[src/rtl/uart_rx_cfg.sv]
// uart_rx_cfg: configurable UART receiver with 3-sample majority voting,
// framing/parity error flags, break detection and a small receive FIFO.
module uart_rx_cfg #(
  parameter int unsigned CLK_DIV    = 868,
  parameter int unsigned DATA_BITS  = 8,
  parameter int unsigned PARITY     = 0,
  parameter int unsigned STOP_BITS  = 1,
  parameter int unsigned FIFO_DEPTH = 4
) (
  input  logic                 clk100,
  input  logic                 reset,
  input  logic                 rx,
  input  logic                 rd_en,
  output logic [DATA_BITS-1:0] data,
  output logic                 valid,
  output logic                 frame_err,
  output logic                 parity_err,
  output logic                 overrun,
  output logic                 break_det
);

  localparam int unsigned PW = (FIFO_DEPTH > 1) ? $clog2(FIFO_DEPTH) : 1;
  localparam int unsigned CW = PW + 1;
  localparam int unsigned EW = DATA_BITS + 2;
  localparam int unsigned BW = $clog2(DATA_BITS);
  localparam logic [15:0]   TMR_HALF = 16'(CLK_DIV / 2 + 1);
  localparam logic [15:0]   TMR_BIT  = 16'(CLK_DIV - 1);
  localparam logic [BW-1:0] LAST_BIT = BW'(DATA_BITS - 1);
  localparam logic [CW-1:0] FULL_CNT = CW'(FIFO_DEPTH);

  typedef enum logic [2:0] {
    S_IDLE, S_START, S_DATA, S_PARITY, S_STOP, S_BREAK_WAIT
  } state_t;

  state_t               r_state, w_state_nxt;
  logic                 r_sync1, r_sync2;
  logic                 w_rx_s;
  logic [15:0]          r_timer;
  logic                 r_smp2, r_smp1;
  logic                 w_maj, w_tick, w_last_stop, w_brk;
  logic [BW-1:0]        r_bit_cnt;
  logic                 r_stop_cnt;
  logic [DATA_BITS-1:0] r_shift;
  logic                 r_par_bit, r_par_err, r_ferr;
  logic                 r_wr_req;
  logic [EW-1:0]        r_wr_entry;
  logic                 r_break_det;

  logic [EW-1:0]        r_mem [FIFO_DEPTH];
  logic [PW-1:0]        r_wr_ptr, r_rd_ptr, w_rd_ptr_nxt;
  logic [CW-1:0]        r_count, w_count_nxt;
  logic                 w_pop, w_push, w_ovr, w_full;
  logic [EW-1:0]        r_head, w_head_nxt;
  logic                 r_valid, r_overrun;

  assign w_rx_s      = r_sync2;
  assign w_tick      = (r_timer == 16'd0);
  assign w_maj       = (r_smp2 & r_smp1) | (r_smp2 & w_rx_s) | (r_smp1 & w_rx_s);
  assign w_last_stop = (r_state == S_STOP) && w_tick && ((STOP_BITS == 1) || r_stop_cnt);
  // Break: all-zero data, zero parity bit (if any) and every stop bit low.
  assign w_brk       = w_last_stop && (r_shift == '0) && ((PARITY == 0) || !r_par_bit)
                       && !w_maj && ((STOP_BITS == 1) || r_ferr);

  // Two-flop synchroniser for the asynchronous serial line.
  always_ff @(posedge clk100) begin
    if (reset) begin
      r_sync1 <= 1'b1;
      r_sync2 <= 1'b1;
    end else begin
      r_sync1 <= rx;
      r_sync2 <= r_sync1;
    end
  end

  // FSM state register.
  always_ff @(posedge clk100) begin
    if (reset) r_state <= S_IDLE;
    else       r_state <= w_state_nxt;
  end

  // FSM next-state logic.
  always_comb begin
    w_state_nxt = r_state;
    case (r_state)
      S_IDLE:       if (!w_rx_s) w_state_nxt = S_START;
      S_START:      if (w_tick) w_state_nxt = w_maj ? S_IDLE : S_DATA;
      S_DATA:       if (w_tick && (r_bit_cnt == LAST_BIT))
                      w_state_nxt = (PARITY != 0) ? S_PARITY : S_STOP;
      S_PARITY:     if (w_tick) w_state_nxt = S_STOP;
      S_STOP:       if (w_last_stop) w_state_nxt = (w_maj && !w_brk) ? S_IDLE : S_BREAK_WAIT;
      S_BREAK_WAIT: if (w_rx_s) w_state_nxt = S_IDLE;
      default:      w_state_nxt = S_IDLE;
    endcase
  end

  // Bit timer, majority samples, shift register and frame result capture.
  always_ff @(posedge clk100) begin
    if (reset) begin
      r_timer     <= '0;
      r_smp2      <= 1'b1;
      r_smp1      <= 1'b1;
      r_bit_cnt   <= '0;
      r_stop_cnt  <= 1'b0;
      r_shift     <= '0;
      r_par_bit   <= 1'b0;
      r_par_err   <= 1'b0;
      r_ferr      <= 1'b0;
      r_wr_req    <= 1'b0;
      r_wr_entry  <= '0;
      r_break_det <= 1'b0;
    end else begin
      r_wr_req    <= 1'b0;
      r_break_det <= 1'b0;
      if (r_timer == 16'd2) r_smp2 <= w_rx_s;
      if (r_timer == 16'd1) r_smp1 <= w_rx_s;
      case (r_state)
        S_IDLE: begin
          if (!w_rx_s) begin
            r_timer    <= TMR_HALF;
            r_bit_cnt  <= '0;
            r_stop_cnt <= 1'b0;
            r_par_bit  <= 1'b0;
            r_par_err  <= 1'b0;
            r_ferr     <= 1'b0;
          end
        end
        S_START, S_DATA, S_PARITY, S_STOP: begin
          r_timer <= w_tick ? TMR_BIT : r_timer - 16'd1;
          if (w_tick) begin
            case (r_state)
              S_START: r_bit_cnt <= '0;
              S_DATA: begin
                r_shift   <= {w_maj, r_shift[DATA_BITS-1:1]};
                r_bit_cnt <= r_bit_cnt + BW'(1);
              end
              S_PARITY: begin
                r_par_bit <= w_maj;
                r_par_err <= (PARITY == 1) ? ~(^r_shift ^ w_maj) : (^r_shift ^ w_maj);
              end
              default: begin
                if (!w_maj) r_ferr <= 1'b1;
                r_stop_cnt <= 1'b1;
                if (w_last_stop) begin
                  if (w_brk) begin
                    r_break_det <= 1'b1;
                  end else begin
                    r_wr_req   <= 1'b1;
                    r_wr_entry <= {r_shift, r_ferr | ~w_maj, r_par_err};
                  end
                end
              end
            endcase
          end
        end
        default: ;
      endcase
    end
  end

  // FIFO control: pop only when valid; a write into a full FIFO is legal only with a pop.
  assign w_full       = (r_count == FULL_CNT);
  assign w_pop        = rd_en && r_valid;
  assign w_push       = r_wr_req && (!w_full || w_pop);
  assign w_ovr        = r_wr_req && w_full && !w_pop;
  assign w_rd_ptr_nxt = w_pop ? r_rd_ptr + PW'(1) : r_rd_ptr;
  assign w_count_nxt  = r_count + CW'(w_push) - CW'(w_pop);

  // Next head: bypass the entry being written when it becomes the head.
  always_comb begin
    w_head_nxt = r_mem[w_rd_ptr_nxt];
    if (w_count_nxt == '0)                            w_head_nxt = '0;
    else if (w_push && (w_rd_ptr_nxt == r_wr_ptr))    w_head_nxt = r_wr_entry;
  end

  // FIFO storage.
  always_ff @(posedge clk100) begin
    if (w_push) r_mem[r_wr_ptr] <= r_wr_entry;
  end

  // FIFO pointers, count and registered outputs.
  always_ff @(posedge clk100) begin
    if (reset) begin
      r_wr_ptr  <= '0;
      r_rd_ptr  <= '0;
      r_count   <= '0;
      r_head    <= '0;
      r_valid   <= 1'b0;
      r_overrun <= 1'b0;
    end else begin
      if (w_push) r_wr_ptr <= r_wr_ptr + PW'(1);
      r_rd_ptr  <= w_rd_ptr_nxt;
      r_count   <= w_count_nxt;
      r_head    <= w_head_nxt;
      r_valid   <= (w_count_nxt != '0);
      r_overrun <= w_ovr;
    end
  end

  assign data       = r_head[EW-1:2];
  assign frame_err  = r_head[1];
  assign parity_err = r_head[0];
  assign valid      = r_valid;
  assign overrun    = r_overrun;
  assign break_det  = r_break_det;

endmodule

[config.mk]
export PLATFORM = ihp-sg13g2
export DESIGN_NAME = uart_rx_cfg
export DESIGN_NICKNAME = d
export VERILOG_FILES = /design/src/rtl/uart_rx_cfg.sv
export SDC_FILE = /design/constraint.sdc
export NUM_CORES = 1
export LEC_CHECK = 0
export ABC_AREA = 1
export BUFFER_PORTS_ARGS = -buffer_cell sg13g2_buf_2
export CAP_MARGIN = 20
export CORE_MARGIN = 18
export CORE_UTILIZATION = 48
export CTS_BUF_LIST = sg13g2_buf_16
export DETAILED_ROUTE_END_ITERATION = 7
export GPL_TIMING_DRIVEN = 0
export PLACE_DENSITY = 0.67
export SLEW_MARGIN = 20
export SYNTH_ARGS = -nofsm -noshare
export SYNTH_HDL_FRONTEND = slang
export SYNTH_SLANG_ARGS = --single-unit
[constraint.sdc]
create_clock -name clk100 -period 2.1 [get_ports clk100]
set_clock_uncertainty 0.2 [all_clocks]
set_input_delay 0.42 -clock clk100 [delete_from_list [all_inputs] [get_ports clk100]]
set_output_delay 0.42 -clock clk100 [all_outputs]
set_load 0.05 [all_outputs]
[ihp-sg13g2_excerpts/config.mk]
# Excerpt of ihp-sg13g2/config.mk
# The design's config.mk overrides what is set with ?=.
export DONT_USE_CELLS += \
sg13g2_lgcp_1 \
sg13g2_sighold \
sg13g2_slgcp_1 \
sg13g2_dfrbp_2
export IO_PLACER_V ?= Metal2
export IO_PLACER_H ?= Metal3
export CORE_MARGIN ?= 17.5
export PLACE_DENSITY ?= 0.65
export MIN_ROUTING_LAYER    ?= Metal2
export MAX_ROUTING_LAYER    ?= Metal5
[ihp-sg13g2_excerpts/tech.lef]
# Excerpt of ihp-sg13g2/lef/sg13g2_tech.lef
LAYER Metal1
  TYPE ROUTING ;
  DIRECTION HORIZONTAL ;
  PITCH 0.42 ;
  WIDTH 0.16 ;
END Metal1
LAYER Metal2
  TYPE ROUTING ;
  DIRECTION VERTICAL ;
  PITCH 0.48 ;
  WIDTH 0.20 ;
END Metal2
LAYER Metal3
  TYPE ROUTING ;
  DIRECTION HORIZONTAL ;
  PITCH 0.42 ;
  WIDTH 0.20 ;
END Metal3
LAYER Metal4
  TYPE ROUTING ;
  DIRECTION VERTICAL ;
  PITCH 0.48 ;
  WIDTH 0.20 ;
END Metal4
LAYER Metal5
  TYPE ROUTING ;
  DIRECTION HORIZONTAL ;
  PITCH 0.42 ;
  WIDTH 0.20 ;
END Metal5
# Excerpt of ihp-sg13g2/lef/sg13g2_stdcell.lef
SITE CoreSite
  CLASS CORE ;
  SIZE 0.48 BY 3.78 ;
END CoreSite
[ihp-sg13g2_excerpts/setRC.tcl]
# Excerpt of ihp-sg13g2/setRC.tcl
# kohm/um and pF/um, for estimates until the routed wires are extracted.
set_layer_rc -layer Metal2 -resistance 2.53519E-03 -capacitance 1.69121E-04
set_layer_rc -layer Metal3 -resistance 1.54329E-03 -capacitance 1.82832E-04
set_layer_rc -layer Metal4 -resistance 6.31424E-04 -capacitance 1.66454E-04
set_layer_rc -layer Metal5 -resistance 6.84051E-04 -capacitance 8.57431E-05
set_wire_rc -signal -resistance 2.07259E-03 -capacitance 1.73072E-04
set_wire_rc -clock -resistance 2.48603E-03 -capacitance 1.44812E-04
[ihp-sg13g2_excerpts/cells.lib]
/* Excerpt of the cell library that the flow read, with its values unchanged. Cells: for some kinds
   of gate, the type with the most instances after synthesis (run 1). It also covers part of the
   worst setup path after synthesis (run 1). Delay tables are given for some arcs of that path.
   Other cells, attributes and tables are omitted. */
/* ihp-sg13g2/lib/sg13g2_stdcell_typ_1p20V_25C.lib */
library (sg13g2_stdcell_typ_1p20V_25C) {
  delay_model : table_lookup;
  capacitive_load_unit (1,pf);
  leakage_power_unit : "1pW";
  time_unit : "1ns";
  voltage_unit : "1V";
  input_threshold_pct_fall : 50;
  input_threshold_pct_rise : 50;
  nom_temperature : 25;
  nom_voltage : 1.2;
  output_threshold_pct_fall : 50;
  output_threshold_pct_rise : 50;
  slew_lower_threshold_pct_fall : 20;
  slew_lower_threshold_pct_rise : 20;
  slew_upper_threshold_pct_fall : 80;
  slew_upper_threshold_pct_rise : 80;
  operating_conditions (sg13g2_stdcell_typ_1p20V_25C) {
    process : 1;
    temperature : 25;
    voltage : 1.2;
  }
  lu_table_template (TIMING_DELAY_7x7ds1) {
    variable_1 : input_net_transition;
    variable_2 : total_output_net_capacitance;
  }
  cell (sg13g2_a21oi_1) {
    area : 9.072;
    cell_leakage_power : 114.477;
    pin (Y) {
      direction : "output";
      function : "!((A1*A2)+B1)";
    }
    pin (A1) {
      direction : "input";
      capacitance : 0.00301392;
    }
    pin (A2) {
      direction : "input";
      capacitance : 0.00304949;
    }
    pin (B1) {
      direction : "input";
      capacitance : 0.00287829;
    }
  }
  cell (sg13g2_dfrbpq_1) {
    area : 48.9888;
    cell_leakage_power : 510.516;
    pin (Q) {
      direction : "output";
      function : "IQ";
    }
    pin (CLK) {
      direction : "input";
      capacitance : 0.00276968;
    }
    pin (D) {
      direction : "input";
      capacitance : 0.00141962;
    }
    pin (RESET_B) {
      direction : "input";
      capacitance : 0.00508666;
    }
    ff (IQ,IQN) {
      clear : "RESET_B'";
      clocked_on : "CLK";
      next_state : "D";
    }
  }
  cell (sg13g2_nand2_1) {
    area : 7.2576;
    cell_leakage_power : 81.2456;
    pin (Y) {
      direction : "output";
      function : "!(A*B)";
      timing () {
        related_pin : "A";
        timing_sense : negative_unate;
        timing_type : combinational;
        cell_fall (TIMING_DELAY_7x7ds1) {
          index_1 ("0.0186, 0.0966, 0.174, 0.3294, 0.6408, 1.263, 2.5074");
          index_2 ("0.001, 0.0234, 0.039, 0.0648, 0.108, 0.18, 0.3");
          values ( \
            "0.0301493, 0.124142, 0.187883, 0.29313, 0.469409, 0.762919, 1.25192", \
            "0.0529312, 0.165599, 0.230177, 0.335584, 0.511926, 0.805905, 1.2946", \
            "0.0657727, 0.201198, 0.27019, 0.377409, 0.55381, 0.84744, 1.33675", \
            "0.083334, 0.257155, 0.338092, 0.455491, 0.636576, 0.930417, 1.41947", \
            "0.108238, 0.339725, 0.442995, 0.58445, 0.789091, 1.09727, 1.58804", \
            "0.142924, 0.458353, 0.594399, 0.778627, 1.03151, 1.38982, 1.91688", \
            "0.191579, 0.617376, 0.80621, 1.05328, 1.38733, 1.84044, 2.47157" \
          );
        }
      }
    }
    pin (A) {
      direction : "input";
      capacitance : 0.00288593;
    }
    pin (B) {
      direction : "input";
      capacitance : 0.00297812;
    }
  }
  cell (sg13g2_nor2_1) {
    area : 7.2576;
    pin (Y) {
      direction : "output";
      function : "!(A+B)";
      timing () {
        related_pin : "A";
        timing_sense : negative_unate;
        timing_type : combinational;
        cell_fall (TIMING_DELAY_7x7ds1) {
          index_1 ("0.0186, 0.0966, 0.174, 0.3294, 0.6408, 1.263, 2.5074");
          index_2 ("0.001, 0.0234, 0.039, 0.0648, 0.108, 0.18, 0.3");
          values ( \
            "0.025147, 0.0766595, 0.111257, 0.168277, 0.263659, 0.422567, 0.687349", \
            "0.0514367, 0.123247, 0.160424, 0.218452, 0.313842, 0.472716, 0.7375", \
            "0.0665129, 0.158645, 0.202051, 0.265063, 0.362905, 0.521918, 0.786488", \
            "0.0866908, 0.21205, 0.267323, 0.343777, 0.45335, 0.618683, 0.883989", \
            "0.113926, 0.290583, 0.365769, 0.466, 0.602317, 0.793894, 1.07699", \
            "0.148626, 0.400171, 0.507214, 0.64446, 0.829718, 1.07396, 1.41199", \
            "0.191444, 0.541828, 0.697173, 0.897456, 1.15292, 1.49153, 1.93182" \
          );
        }
      }
    }
    pin (A) {
      direction : "input";
      capacitance : 0.00304068;
    }
    pin (B) {
      direction : "input";
      capacitance : 0.00291906;
    }
  }
  cell (sg13g2_o21ai_1) {
    area : 9.072;
    cell_leakage_power : 126.64;
    pin (Y) {
      direction : "output";
      function : "!((A1+A2)*B1)";
    }
    pin (A1) {
      direction : "input";
      capacitance : 0.00337155;
    }
    pin (A2) {
      direction : "input";
      capacitance : 0.0033406;
    }
    pin (B1) {
      direction : "input";
      capacitance : 0.00320963;
    }
  }
}
### Cells and area after synthesis (run 1), for the excerpt's cell types

Instances and area
* dfrbpq_1: count 107, area 5241.8 µm²
* o21ai_1: count 84, area 762.0 µm²
* a21oi_1: count 79, area 716.7 µm²
* nand2_1: count 70, area 508.0 µm²
* nor2_1: count 70, area 508.0 µm²
* types not in the excerpt (25): count 202, area 1799.8 µm²
* all cells: count 612, area 9536.4 µm²

### Cell delays on the worst setup path before layout (run 1)

No wires, ideal clock.

* path type: input to register
* input arrival: 0.4200 ns

Arcs
* nand2_1: pins A to Y, edge in and out rise to fall, slew at the input 0.0000 ns, fanout 4, output load 0.0136 pF, arc delay 0.0750 ns
* inv_1: pins A to Y, edge in and out fall to rise, slew at the input 0.1105 ns, fanout 2, output load 0.0059 pF, arc delay 0.0615 ns
* nand2_1: pins A to Y, edge in and out rise to fall, slew at the input 0.0492 ns, fanout 2, output load 0.0101 pF, arc delay 0.0804 ns
* xnor2_1: pins B to Y, edge in and out fall to fall, slew at the input 0.0729 ns, fanout 3, output load 0.0104 pF, arc delay 0.1333 ns
* xnor2_1: pins B to Y, edge in and out fall to fall, slew at the input 0.0810 ns, fanout 1, output load 0.0028 pF, arc delay 0.1051 ns
* nor3_1: pins C to Y, edge in and out fall to rise, slew at the input 0.0419 ns, fanout 2, output load 0.0046 pF, arc delay 0.0948 ns
* buf_1: pins A to X, edge in and out rise to rise, slew at the input 0.0996 ns, fanout 10, output load 0.0301 pF, arc delay 0.1689 ns
* nor2_1: pins A to Y, edge in and out rise to fall, slew at the input 0.1311 ns, fanout 1, output load 0.0028 pF, arc delay 0.0647 ns
* a21oi_1: pins B1 to Y, edge in and out fall to rise, slew at the input 0.0408 ns, fanout 1, output load 0.0030 pF, arc delay 0.0638 ns
* a21oi_1: pins B1 to Y, edge in and out rise to fall, slew at the input 0.0584 ns, fanout 1, output load 0.0014 pF, arc delay 0.0346 ns

* data arrival time: 1.3022 ns
* required time: 1.7717 ns
* slack: 0.4695 ns

==> results.toml, run 1 <==
[finish]
fill_cells = 1073
antenna_cells = 0
syn2layout_area_growth_pct = 20.1
drive_gt1_share_pct = 8.42
utilization_pct = 58.2
fin_nets = 785

[logic_synthesis]
synth_cell_types = 30
yosys_warnings = 1
ys_top_cells_by_count = "dfrbpq_1, o21ai_1, a21oi_1, nand2_1, nor2_1"
synthTopCellsByArea = "dfrbpq_1, o21ai_1, a21oi_1"
yosysMostFrequentCell = "dfrbpq_1"
avgSynthCellArea_sq_um = 15.6
synth_area_leader_cell = "dfrbpq_1"
syn_inst = 612
synth-seq-cells = 107
synthFlopType = "dfrbpq_1"
synth_area_sq_mm = 0.00954
netlist.area_leader.share_pct = 55.0
synth-seq-area-share_pct = 55.0

[detailed_routing]
post-route-drc-count = 0
drt_iter0_drc = 168
first_pass_iters = 4
drtAntennaViolNets = 0
dr_total_vias = 4323
wl_per_cell_um = 20.6
viasPerCell = 5.51
wl_mm = 16.1

[setup_path]
cp.required_ns = 1.99
critPathBufInv = 4
r2r_start = "r_timer[6]"
rr_endpoint = "r_wr_entry[2]"
cpPeakStageDelay_ns = 0.18
cp.arrival_ns = 1.80
cp_max_fo = 8
timing_worst_setup_path_type = "reg2reg"
cpLargestDelayFamily = "simple AND/OR/NAND/NOR gates"
crit_chain = "nor2_1, nand2_1, nor2_1, nand2_2, nor2b_2, nand2_2, nor2_2, nand3_1, buf_4, buf_1, buf_8, buf_2, a21oi_2"
rrSetupSlack_ns = 0.18
r2r_cells = 13
slowest_stage = "dfrbpq_1"
cp-end-kind = "flip-flop"
cp-start-kind = "flip-flop"

[outcome]
violations = "max-fanout violations"
status = "finished, violations left"

[floorplanning]
start_util_pct = 48.5
die_area_sq_mm = 0.0313
fp.dieH_um = 177
core_area_sq_mm = 0.0197
die_w_um = 177
rows = 37
ioPinCount = 17
well_tap_count = 0

[sta]
fin_crit_sh_pct = 91.2
maxSlewViolCount = 0
hold_violations = 0
fmax_mhz = 522
finalSetupViolations = 0
tightestPinTransition_ns = 0.316
drv_fanout = 1
rsz0062_at_grt = "no"
totalNegativeSetupSlack_ns = 0
timing.slew.headroom_pct = 87.4
fin_crit_ns = 1.92

[flow_run]
maxCapViolCount = 0

[worst_hold_path]
min_from = "r_sync1"
min_path_type = "reg2reg"
min_to = "r_sync2"
hold_depth = 1

[placed_design]
globalplace.congestion = 0.444
portBuffers = 15
post-dp-hpwl_mm = 12.4

[clocking]
post_cts_hold_buffer_count = 0
clk_pin_slew_worst_paths_ns = 0.03
clockRootBuffer = "buf_16"
htree_num_levels = 4
worstSkewPairLatency_ns = 0.21
cts_sinks = 107
numCtsBuffers = 17
cts_tree = "built"
cts_buffer_depth = 2

[global_route]
antenna_found_initial = 0
grt_pass1_vias = 4372
grt_pass1_wl_mm = 26.7
grt_overflow_total = 0
grt_start_max_net_pins = 17
grt_usage_pct = 7.34

[power]
vdd_drop_max_mv = 11.5
pwr_density_cell_mw_per_mm2 = 635
leakage_nw = 569
[flip-flops by register name, summed over array words and instances (netlist names), 3 cells and up]
name and flops:
r_count 3, r_shift 8, r_timer 16, r_head 10, r_bit_cnt 3, r_mem 40, r_wr_entry 10, r_state 3
[worst register-to-register path, stage by stage (launching register included)]
cell and delay [ns]:
dfrbpq_1 0.18, nor2_1 0.11, nand2_1 0.13, nor2_1 0.10, nand2_2 0.09, nor2b_2 0.12
nand2_2 0.08, nor2_2 0.10, nand3_1 0.09, buf_4 0.10, buf_1 0.15, buf_8 0.12
buf_2 0.14, a21oi_2 0.09
[per-stage QoR]
| step | setup slack, ns | power (W) | hold slack [ns] | cells | cell area (sq um) |
|---|---|---|---|---|---|
| detailed placement | 0.0274 | 0.00551 | 0.0590 | 761 | 10600 |
| CTS | 0.0167 | 0.00729 | 0.0666 | 783 | 11400 |
| floorplan | 0.470 | 0.00499 | 0.0526 | 718 | 10300 |
| global placement | 0.177 | 0.00541 | 0.0548 | 733 | 10400 |
| global route | 0.0242 | 0.00766 | 0.0871 | 784 | 11500 |
| finish | 0.184 | 0.00727 | 0.0658 | 784 | 11500 |
[per-layer routing]
layer	vias up	global-route usage [%]	routed length, um	share of wire (%)
Metal1	2319	-	-	-
Metal2	1910	18.9	8840	55
Metal3	94	11.2	6830	42
Metal4	0	0.130	455	2.8
Metal5	-	0	0	0
[worst max-delay path by stage]
stage	from	end	slack, ns	cells past startpoint
final	r_timer[6]	r_wr_entry[2]	0.18	13
after global routing	r_state[1]	r_bit_cnt[1]	0.02	13
after CTS	r_timer[0]	r_wr_entry[5]	0.02	13
after detailed placement	r_timer[0]	r_wr_entry[2]	0.03	13
after global placement	rd_en	r_head[8]	0.18	11
after floorplan	rd_en	r_head[1]	0.47	10
[area by class of cell]
class	instances	area, sq um	area share, %
plain buffers	29	249	2.17
clock buffers	17	771	6.73
clock inverters	5	27.2	0.238
inverters	72	415	3.63
multi-input cells	403	3620	31.6
flip-flops and latches	107	5240	45.8
tie cells	107	777	6.78
repair buffers	44	348	3.04
[logic make-up (layout without fill, tap and decap cells)]
family / after synthesis / count (layout) / share of synthesized area [%]
AO/OA/AOI/OAI: 179 / 179 / 17.8
XOR/XNOR: 18 / 18 / 2.74
buffers and inverters: 101 / 167 / 6.96
flip-flops: 107 / 107 / 55.0
other: 1 / 107 / 0.0761
AND/OR/NAND/NOR: 206 / 206 / 17.5
[cells in the final DEF (no fill, tap or decap)]
master,synthesis,routed
a21o_1,2,2
a21oi_1,79,79
a21oi_2,10,10
a221oi_1,1,1
a22oi_1,3,3
and2_1,2,2
buf_1,25,53
buf_16,0,17
buf_2,0,16
buf_4,3,3
buf_8,1,1
dfrbpq_1,107,107
inv_1,65,70
inv_2,4,4
inv_4,3,3
nand2_1,70,70
nand2_2,5,5
nand2b_1,11,11
nand3_1,16,16
nand3b_1,2,2
nand4_1,2,2
nor2_1,70,70
nor2_2,3,3
nor2b_1,5,5
nor2b_2,3,3
nor3_1,12,12
nor3_2,1,1
nor4_1,4,4
o21ai_1,84,84
tiehi,1,107
xnor2_1,14,14
xor2_1,4,4
[repair_timing]
| action | in CTS | in global routing |
|---|---|---|
| setup buffers | 0 | 1 |
| gates resized for setup | 0 | 1 |
| setup endpoints to repair | 0 | 8 |
[where the power goes]
group	switching, W	total [W]	internal [W]
logic	0.00136	0.00209	0.000730
registers	0.000153	0.00343	0.00328
clock network	0.000580	0.00176	0.00118
total	0.00209	0.00727	0.00518
Note: power is estimated with default switching activity, not from simulation.
==> run 2: changes to the inputs <==
--- a/config.mk
+++ b/config.mk
@@ -12,7 +12,7 @@
 export CORE_UTILIZATION = 48
 export CTS_BUF_LIST = sg13g2_buf_16
 export DETAILED_ROUTE_END_ITERATION = 7
-export GPL_TIMING_DRIVEN = 0
+export GPL_TIMING_DRIVEN = 1
 export PLACE_DENSITY = 0.67
 export SLEW_MARGIN = 20
 export SYNTH_ARGS = -nofsm -noshare
==> run 2 against run 1 <==
  * Flip-flop and latch count unchanged
  * Sequential power about the same
  * The flow still finishes with violations (max-fanout violations)
  * Total power decreased by 1.2%
  * Critical path depth decreased by 2
  * Via count decreased by 4.3%
  * Maximum frequency decreased by 0.76%
  * Hold slack improved by 0.0083 ns
  * Global-route usage decreased by 0.53 points
  * Register-to-register slack about the same
==> results.toml, run 2 (synthesized netlist as in run 1, its figures left out) <==
[outcome]
status = "finished, violations left"
violations = "max-fanout violations"

[sta]
fin_crit_ns = 1.93
finalSetupViolations = 0
fmax_mhz = 518
maxSlewViolCount = 0
rsz0062_at_grt = "no"
hold_violations = 0
fin_crit_sh_pct = 91.9
tightestPinTransition_ns = 0.384
timing.slew.headroom_pct = 84.7
totalNegativeSetupSlack_ns = 0
drv_fanout = 1

[placed_design]
globalplace.congestion = 0.445
portBuffers = 16
post-dp-hpwl_mm = 11.7

[finish]
fin_nets = 776
antenna_cells = 0
utilization_pct = 57.8
largest-register = "r_mem"
layout.area.seq_sq_mm = 0.00524
layout_common_cells = "dfrbpq_1, tiehi, o21ai_1, a21oi_1"
fill_cells = 1096
syn2layout_area_growth_pct = 19.2
top_regs = "r_mem x40, r_timer x16"
multi_input_area_sq_mm = 0.00362
largest_reg_flops = 40
drive_gt1_share_pct = 8.39

[floorplanning]
rows = 37
ioPinCount = 17
well_tap_count = 0
die_area_sq_mm = 0.0313
fp.dieH_um = 177
die_w_um = 177
core_area_sq_mm = 0.0197
start_util_pct = 48.5

[flow_run]
maxCapViolCount = 0

[setup_path]
cp-start-kind = "flip-flop"
cp-end-kind = "flip-flop"
cp.arrival_ns = 1.82
cp.required_ns = 1.99
timing_worst_setup_path_type = "reg2reg"
cp_max_fo = 8

[detailed_routing]
wl_per_cell_um = 19.2
dr_total_vias = 4136
wl_mm = 14.9
first_pass_iters = 4
drt_iter0_drc = 136
viasPerCell = 5.34
post-route-drc-count = 0
drtAntennaViolNets = 0

[global_route]
grt_usage_pct = 6.81
antenna_found_initial = 0
grt_pass1_vias = 4242
grt_overflow_total = 0
grt_pass1_wl_mm = 24.9
grt_start_max_net_pins = 17

[power]
vdd_drop_max_mv = 6.35
pwr_density_cell_mw_per_mm2 = 633
leakage_nw = 570

[clocking]
cts_resized = 0
clockRootBuffer = "buf_16"
cts_tree = "built"
cts_setup_buffers = 0
cts_buffer_depth = 2
post_cts_hold_buffer_count = 0
worstSkewPairLatency_ns = 0.22
cts_sinks = 107
htree_num_levels = 4
numCtsBuffers = 17
clk_pin_slew_worst_paths_ns = 0.03

[worst_hold_path]
min_path_type = "reg2reg"
-- run 2: cell count changes in the layout (fill, tap and decap cells not counted) --
cell	previous run	this run
buf_2	16	18
buf_1	53	45
buf_4	3	0
-- run 2: metrics by stage --
| stage | worst slack, ns | hold WS, ns | instance area, sq um | power [W] | std cells |
|---|---|---|---|---|---|
| finish | 0.169 | 0.0741 | 11400 | 0.00719 | 775 |
| global route | 0.00310 | 0.0876 | 11400 | 0.00757 | 775 |
| CTS | 0.178 | 0.0773 | 11400 | 0.00723 | 775 |
| detailed placement | 0.159 | 0.0678 | 10600 | 0.00546 | 753 |
| global placement | 0.208 | 0.0629 | 10600 | 0.00541 | 753 |
| floorplan | 0.470 | 0.0526 | 10300 | 0.00499 | 718 |
-- run 2: power by group --
part	switching (W)	internal, W
Clock	0.000574	0.00117
Combinational	0.00131	0.000702
Sequential	0.000155	0.00328
-- run 2: cell type report --
class	instances	share of cell area [%]
clock inverters	5	0.239
clock buffers	17	6.78
flip-flops and latches	107	46.1
inverters	72	3.65
tie cells	107	6.83
multi-input cells	403	31.9
repair buffers	64	4.52
-- run 2: worst paths after layout --
kind                   start            end  slack [ns]  cells past startpoint
setup / recovery  r_timer[0]  r_wr_entry[6]        0.17                     11
hold / removal       r_sync1        r_sync2        0.07                      1
setup reg to reg  r_timer[0]  r_wr_entry[6]        0.17                     11
hold reg to reg      r_sync1        r_sync2        0.07                      1
-- run 2: per-layer routing --
| layer | vias up | track usage (%) | wire length [um] |
|---|---|---|---|
| Metal1 | 2302 | - | - |
| Metal2 | 1775 | 17.5 | 8530 |
| Metal3 | 59 | 10.6 | 6160 |
| Metal4 | 0 | 0 | 179 |
| Metal5 | - | 0 | 0 |
-- run 2: critical path: stages (launching register included) --
cell and delay, ns:
dfrbpq_1 0.22, inv_4 0.04, nand3_1 0.13, nor2_2 0.19, nand2_2 0.13, nor2b_2 0.11
nand2_2 0.09, nor2_2 0.09, nand3_1 0.18, buf_1 0.19, buf_1 0.15, a21oi_2 0.08
==> run 3: changes to the inputs <==
--- a/config.mk
+++ b/config.mk
@@ -5,7 +5,7 @@
 export SDC_FILE = /design/constraint.sdc
 export NUM_CORES = 1
 export LEC_CHECK = 0
-export ABC_AREA = 1
+export ABC_AREA = 0
 export BUFFER_PORTS_ARGS = -buffer_cell sg13g2_buf_2
 export CAP_MARGIN = 20
 export CORE_MARGIN = 18
@@ -13,7 +13,7 @@
 export CTS_BUF_LIST = sg13g2_buf_16
 export DETAILED_ROUTE_END_ITERATION = 7
 export GPL_TIMING_DRIVEN = 1
-export PLACE_DENSITY = 0.67
+export PLACE_DENSITY_LB_ADDON = 0.1
 export SLEW_MARGIN = 20
 export SYNTH_ARGS = -nofsm -noshare
 export SYNTH_HDL_FRONTEND = slang
==> run 3 against run 2 <==
  * The run still ends with max-fanout violations unresolved
  * Critical path depth down 4
  * Worst setup slack better by 0.18 ns
  * Synthesized cell count down 21%
  * Largest cell class unchanged
==> results.toml, run 3 <==
[finish]
syn2layout_area_growth_pct = 17.1
drive_gt1_share_pct = 8.93
top_regs = "r_mem x40, r_timer x16"
largest-register = "r_mem"
multi_input_area_sq_mm = 0.00390
largest_reg_flops = 40
layout_common_cells = "dfrbpq_1, tiehi, mux2_1, a21oi_1, nand2_1"
utilization_pct = 56.9
fill_cells = 1035
fin_nets = 628
layout.area.seq_sq_mm = 0.00524
antenna_cells = 0

[clocking]
clockRootBuffer = "buf_16"
cts_tree = "built"
cts_resized = 0
htree_num_levels = 4
post_cts_hold_buffer_count = 0
numCtsBuffers = 17
worstSkewPairLatency_ns = 0.22
cts_sinks = 107
cts_setup_buffers = 0
cts_buffer_depth = 2
clk_pin_slew_worst_paths_ns = 0.02

[logic_synthesis]
netlist.area_leader.share_pct = 54.8
synth-seq-area-share_pct = 54.8
yosysMostFrequentCell = "dfrbpq_1"
synth_comb_area_leader = "simple AND/OR/NAND/NOR gates"
yosys_warnings = 1
avgSynthCellArea_sq_um = 19.7
synth_area_sq_mm = 0.00956
synth_cell_types = 36
ys_top_cells_by_count = "dfrbpq_1, mux2_1, a21oi_1, nand2_1, nor2_1"
syn_inst = 486
yosys.area_share.simple_pct = 15.9
synth-compound-area-share_pct = 7.80
synth-seq-cells = 107
synthTopCellsByArea = "dfrbpq_1, mux2_1, a21oi_1"
synth_area_leader_cell = "dfrbpq_1"
synthFlopType = "dfrbpq_1"
synth_xor_area_share_pct = 2.89
synth.area.mux_share_pct = 14.2

[setup_path]
slowest_stage = "nand4_1"
rrSetupSlack_ns = 0.35
crit_chain = "nor3_2, nand4_1, buf_1, nor3_2, buf_1, nand2b_1, a21oi_1"
cp.required_ns = 1.98
cpPeakStageDelay_ns = 0.27
cp_max_fo = 8
cp-end-kind = "flip-flop"
critPathBufInv = 2
cp-start-kind = "flip-flop"
timing_worst_setup_path_type = "reg2reg"
cp.arrival_ns = 1.64
cpLargestDelayFamily = "simple AND/OR/NAND/NOR gates"

[floorplanning]
rows = 37
well_tap_count = 0
fp.dieH_um = 177
ioPinCount = 17
die_w_um = 177
core_area_sq_mm = 0.0197
start_util_pct = 48.6
die_area_sq_mm = 0.0314

[flow_run]
maxCapViolCount = 0

[placed_design]
portBuffers = 16
globalplace.congestion = 0.436
pre_cts_slack_ns = 0.221
post-dp-hpwl_mm = 10.2

[sta]
drv_fanout = 1
fmax_mhz = 571
maxSlewViolCount = 0
fin_crit_ns = 1.75
timing.slew.headroom_pct = 84.8
layout_setup_ws_ns = 0.348
finalSetupViolations = 0
fin_crit_sh_pct = 83.4
rsz0062_at_grt = "no"
hold_violations = 0
tightestPinTransition_ns = 0.381
totalNegativeSetupSlack_ns = 0

[power]
pwr_density_cell_mw_per_mm2 = 467
leakage_nw = 588
vdd_drop_max_mv = 5.45

[detailed_routing]
viasPerCell = 5.64
drt_iter0_drc = 225
wl_mm = 13.4
first_pass_iters = 4
post-route-drc-count = 0
drtAntennaViolNets = 0
dr_total_vias = 3537
wl_per_cell_um = 21.4

[worst_hold_path]
min_path_type = "reg2reg"

[global_route]
grt_usage_pct = 6.07
grt_start_max_net_pins = 17
antenna_found_initial = 0
grt_overflow_total = 0
grt_pass1_vias = 3620
grt_pass1_wl_mm = 22.0

[outcome]
status = "finished, violations left"
violations = "max-fanout violations"
-- run 3: layout make-up --
class	instances	share of cell area (%)
Sequential cell	107	46.8
Multi-Input combinational cell	328	34.9
Tie cell	107	6.94
Clock buffer	17	6.89
Timing Repair Buffer	49	3.53
Inverter	14	0.681
Clock inverter	5	0.243
-- run 3: final timing paths --
path	startpoint	to	cells past startpoint
worst max-delay path	r_timer[5]	r_shift[1]	7
worst min-delay path	r_timer[15]	r_timer[15]	2
worst max register to register	r_timer[5]	r_shift[1]	7
worst min register to register	r_timer[15]	r_timer[15]	2
-- run 3: worst register-to-register path: cells and delay by family (launching register included) --
family	cells	stage delay, ns
AO/OA/AOI/OAI	1	0.06
buffers and inverters	2	0.37
flip-flops	1	0.22
AND/OR/NAND/NOR	4	0.79
-- run 3: cells by family after synthesis --
group                     Yosys count
buffers and inverters              50
other                               1
AOI/OAI and AO/OA                  77
xor gates and xnor gates           19
muxes                              64
DFF                               107
and+or+nand+nor                   168
-- run 3: metal layers --
layer / track usage (%) / vias to the layer above / wire length [um] / share of wire, %
Metal1: - / 1956 / - / -
Metal4: 0 / 0 / 144 / 1.1
Metal3: 8.88 / 36 / 5500 / 41
Metal2: 16.3 / 1545 / 7770 / 58
Metal5: 0 / - / 0 / 0
-- run 3: report_power, final --
part,total [W],internal (W),switching [W]
clock network,0.00174,0.00117,0.000567
registers,0.00291,0.00286,0.0000514
logic,0.000566,0.000223,0.000343
total,0.00522,0.00426,0.000961
-- run 3: stage by stage --
stage               power [W]  instances  area [sq um]  hold slack (ns)
floorplan             0.00340        592         10300           0.0495
global placement      0.00349        605         10400           0.0652
detailed placement    0.00349        605         10400           0.0680
CTS                   0.00525        627         11200           0.0751
global route          0.00541        627         11200           0.0977
finish                0.00522        627         11200           0.0723
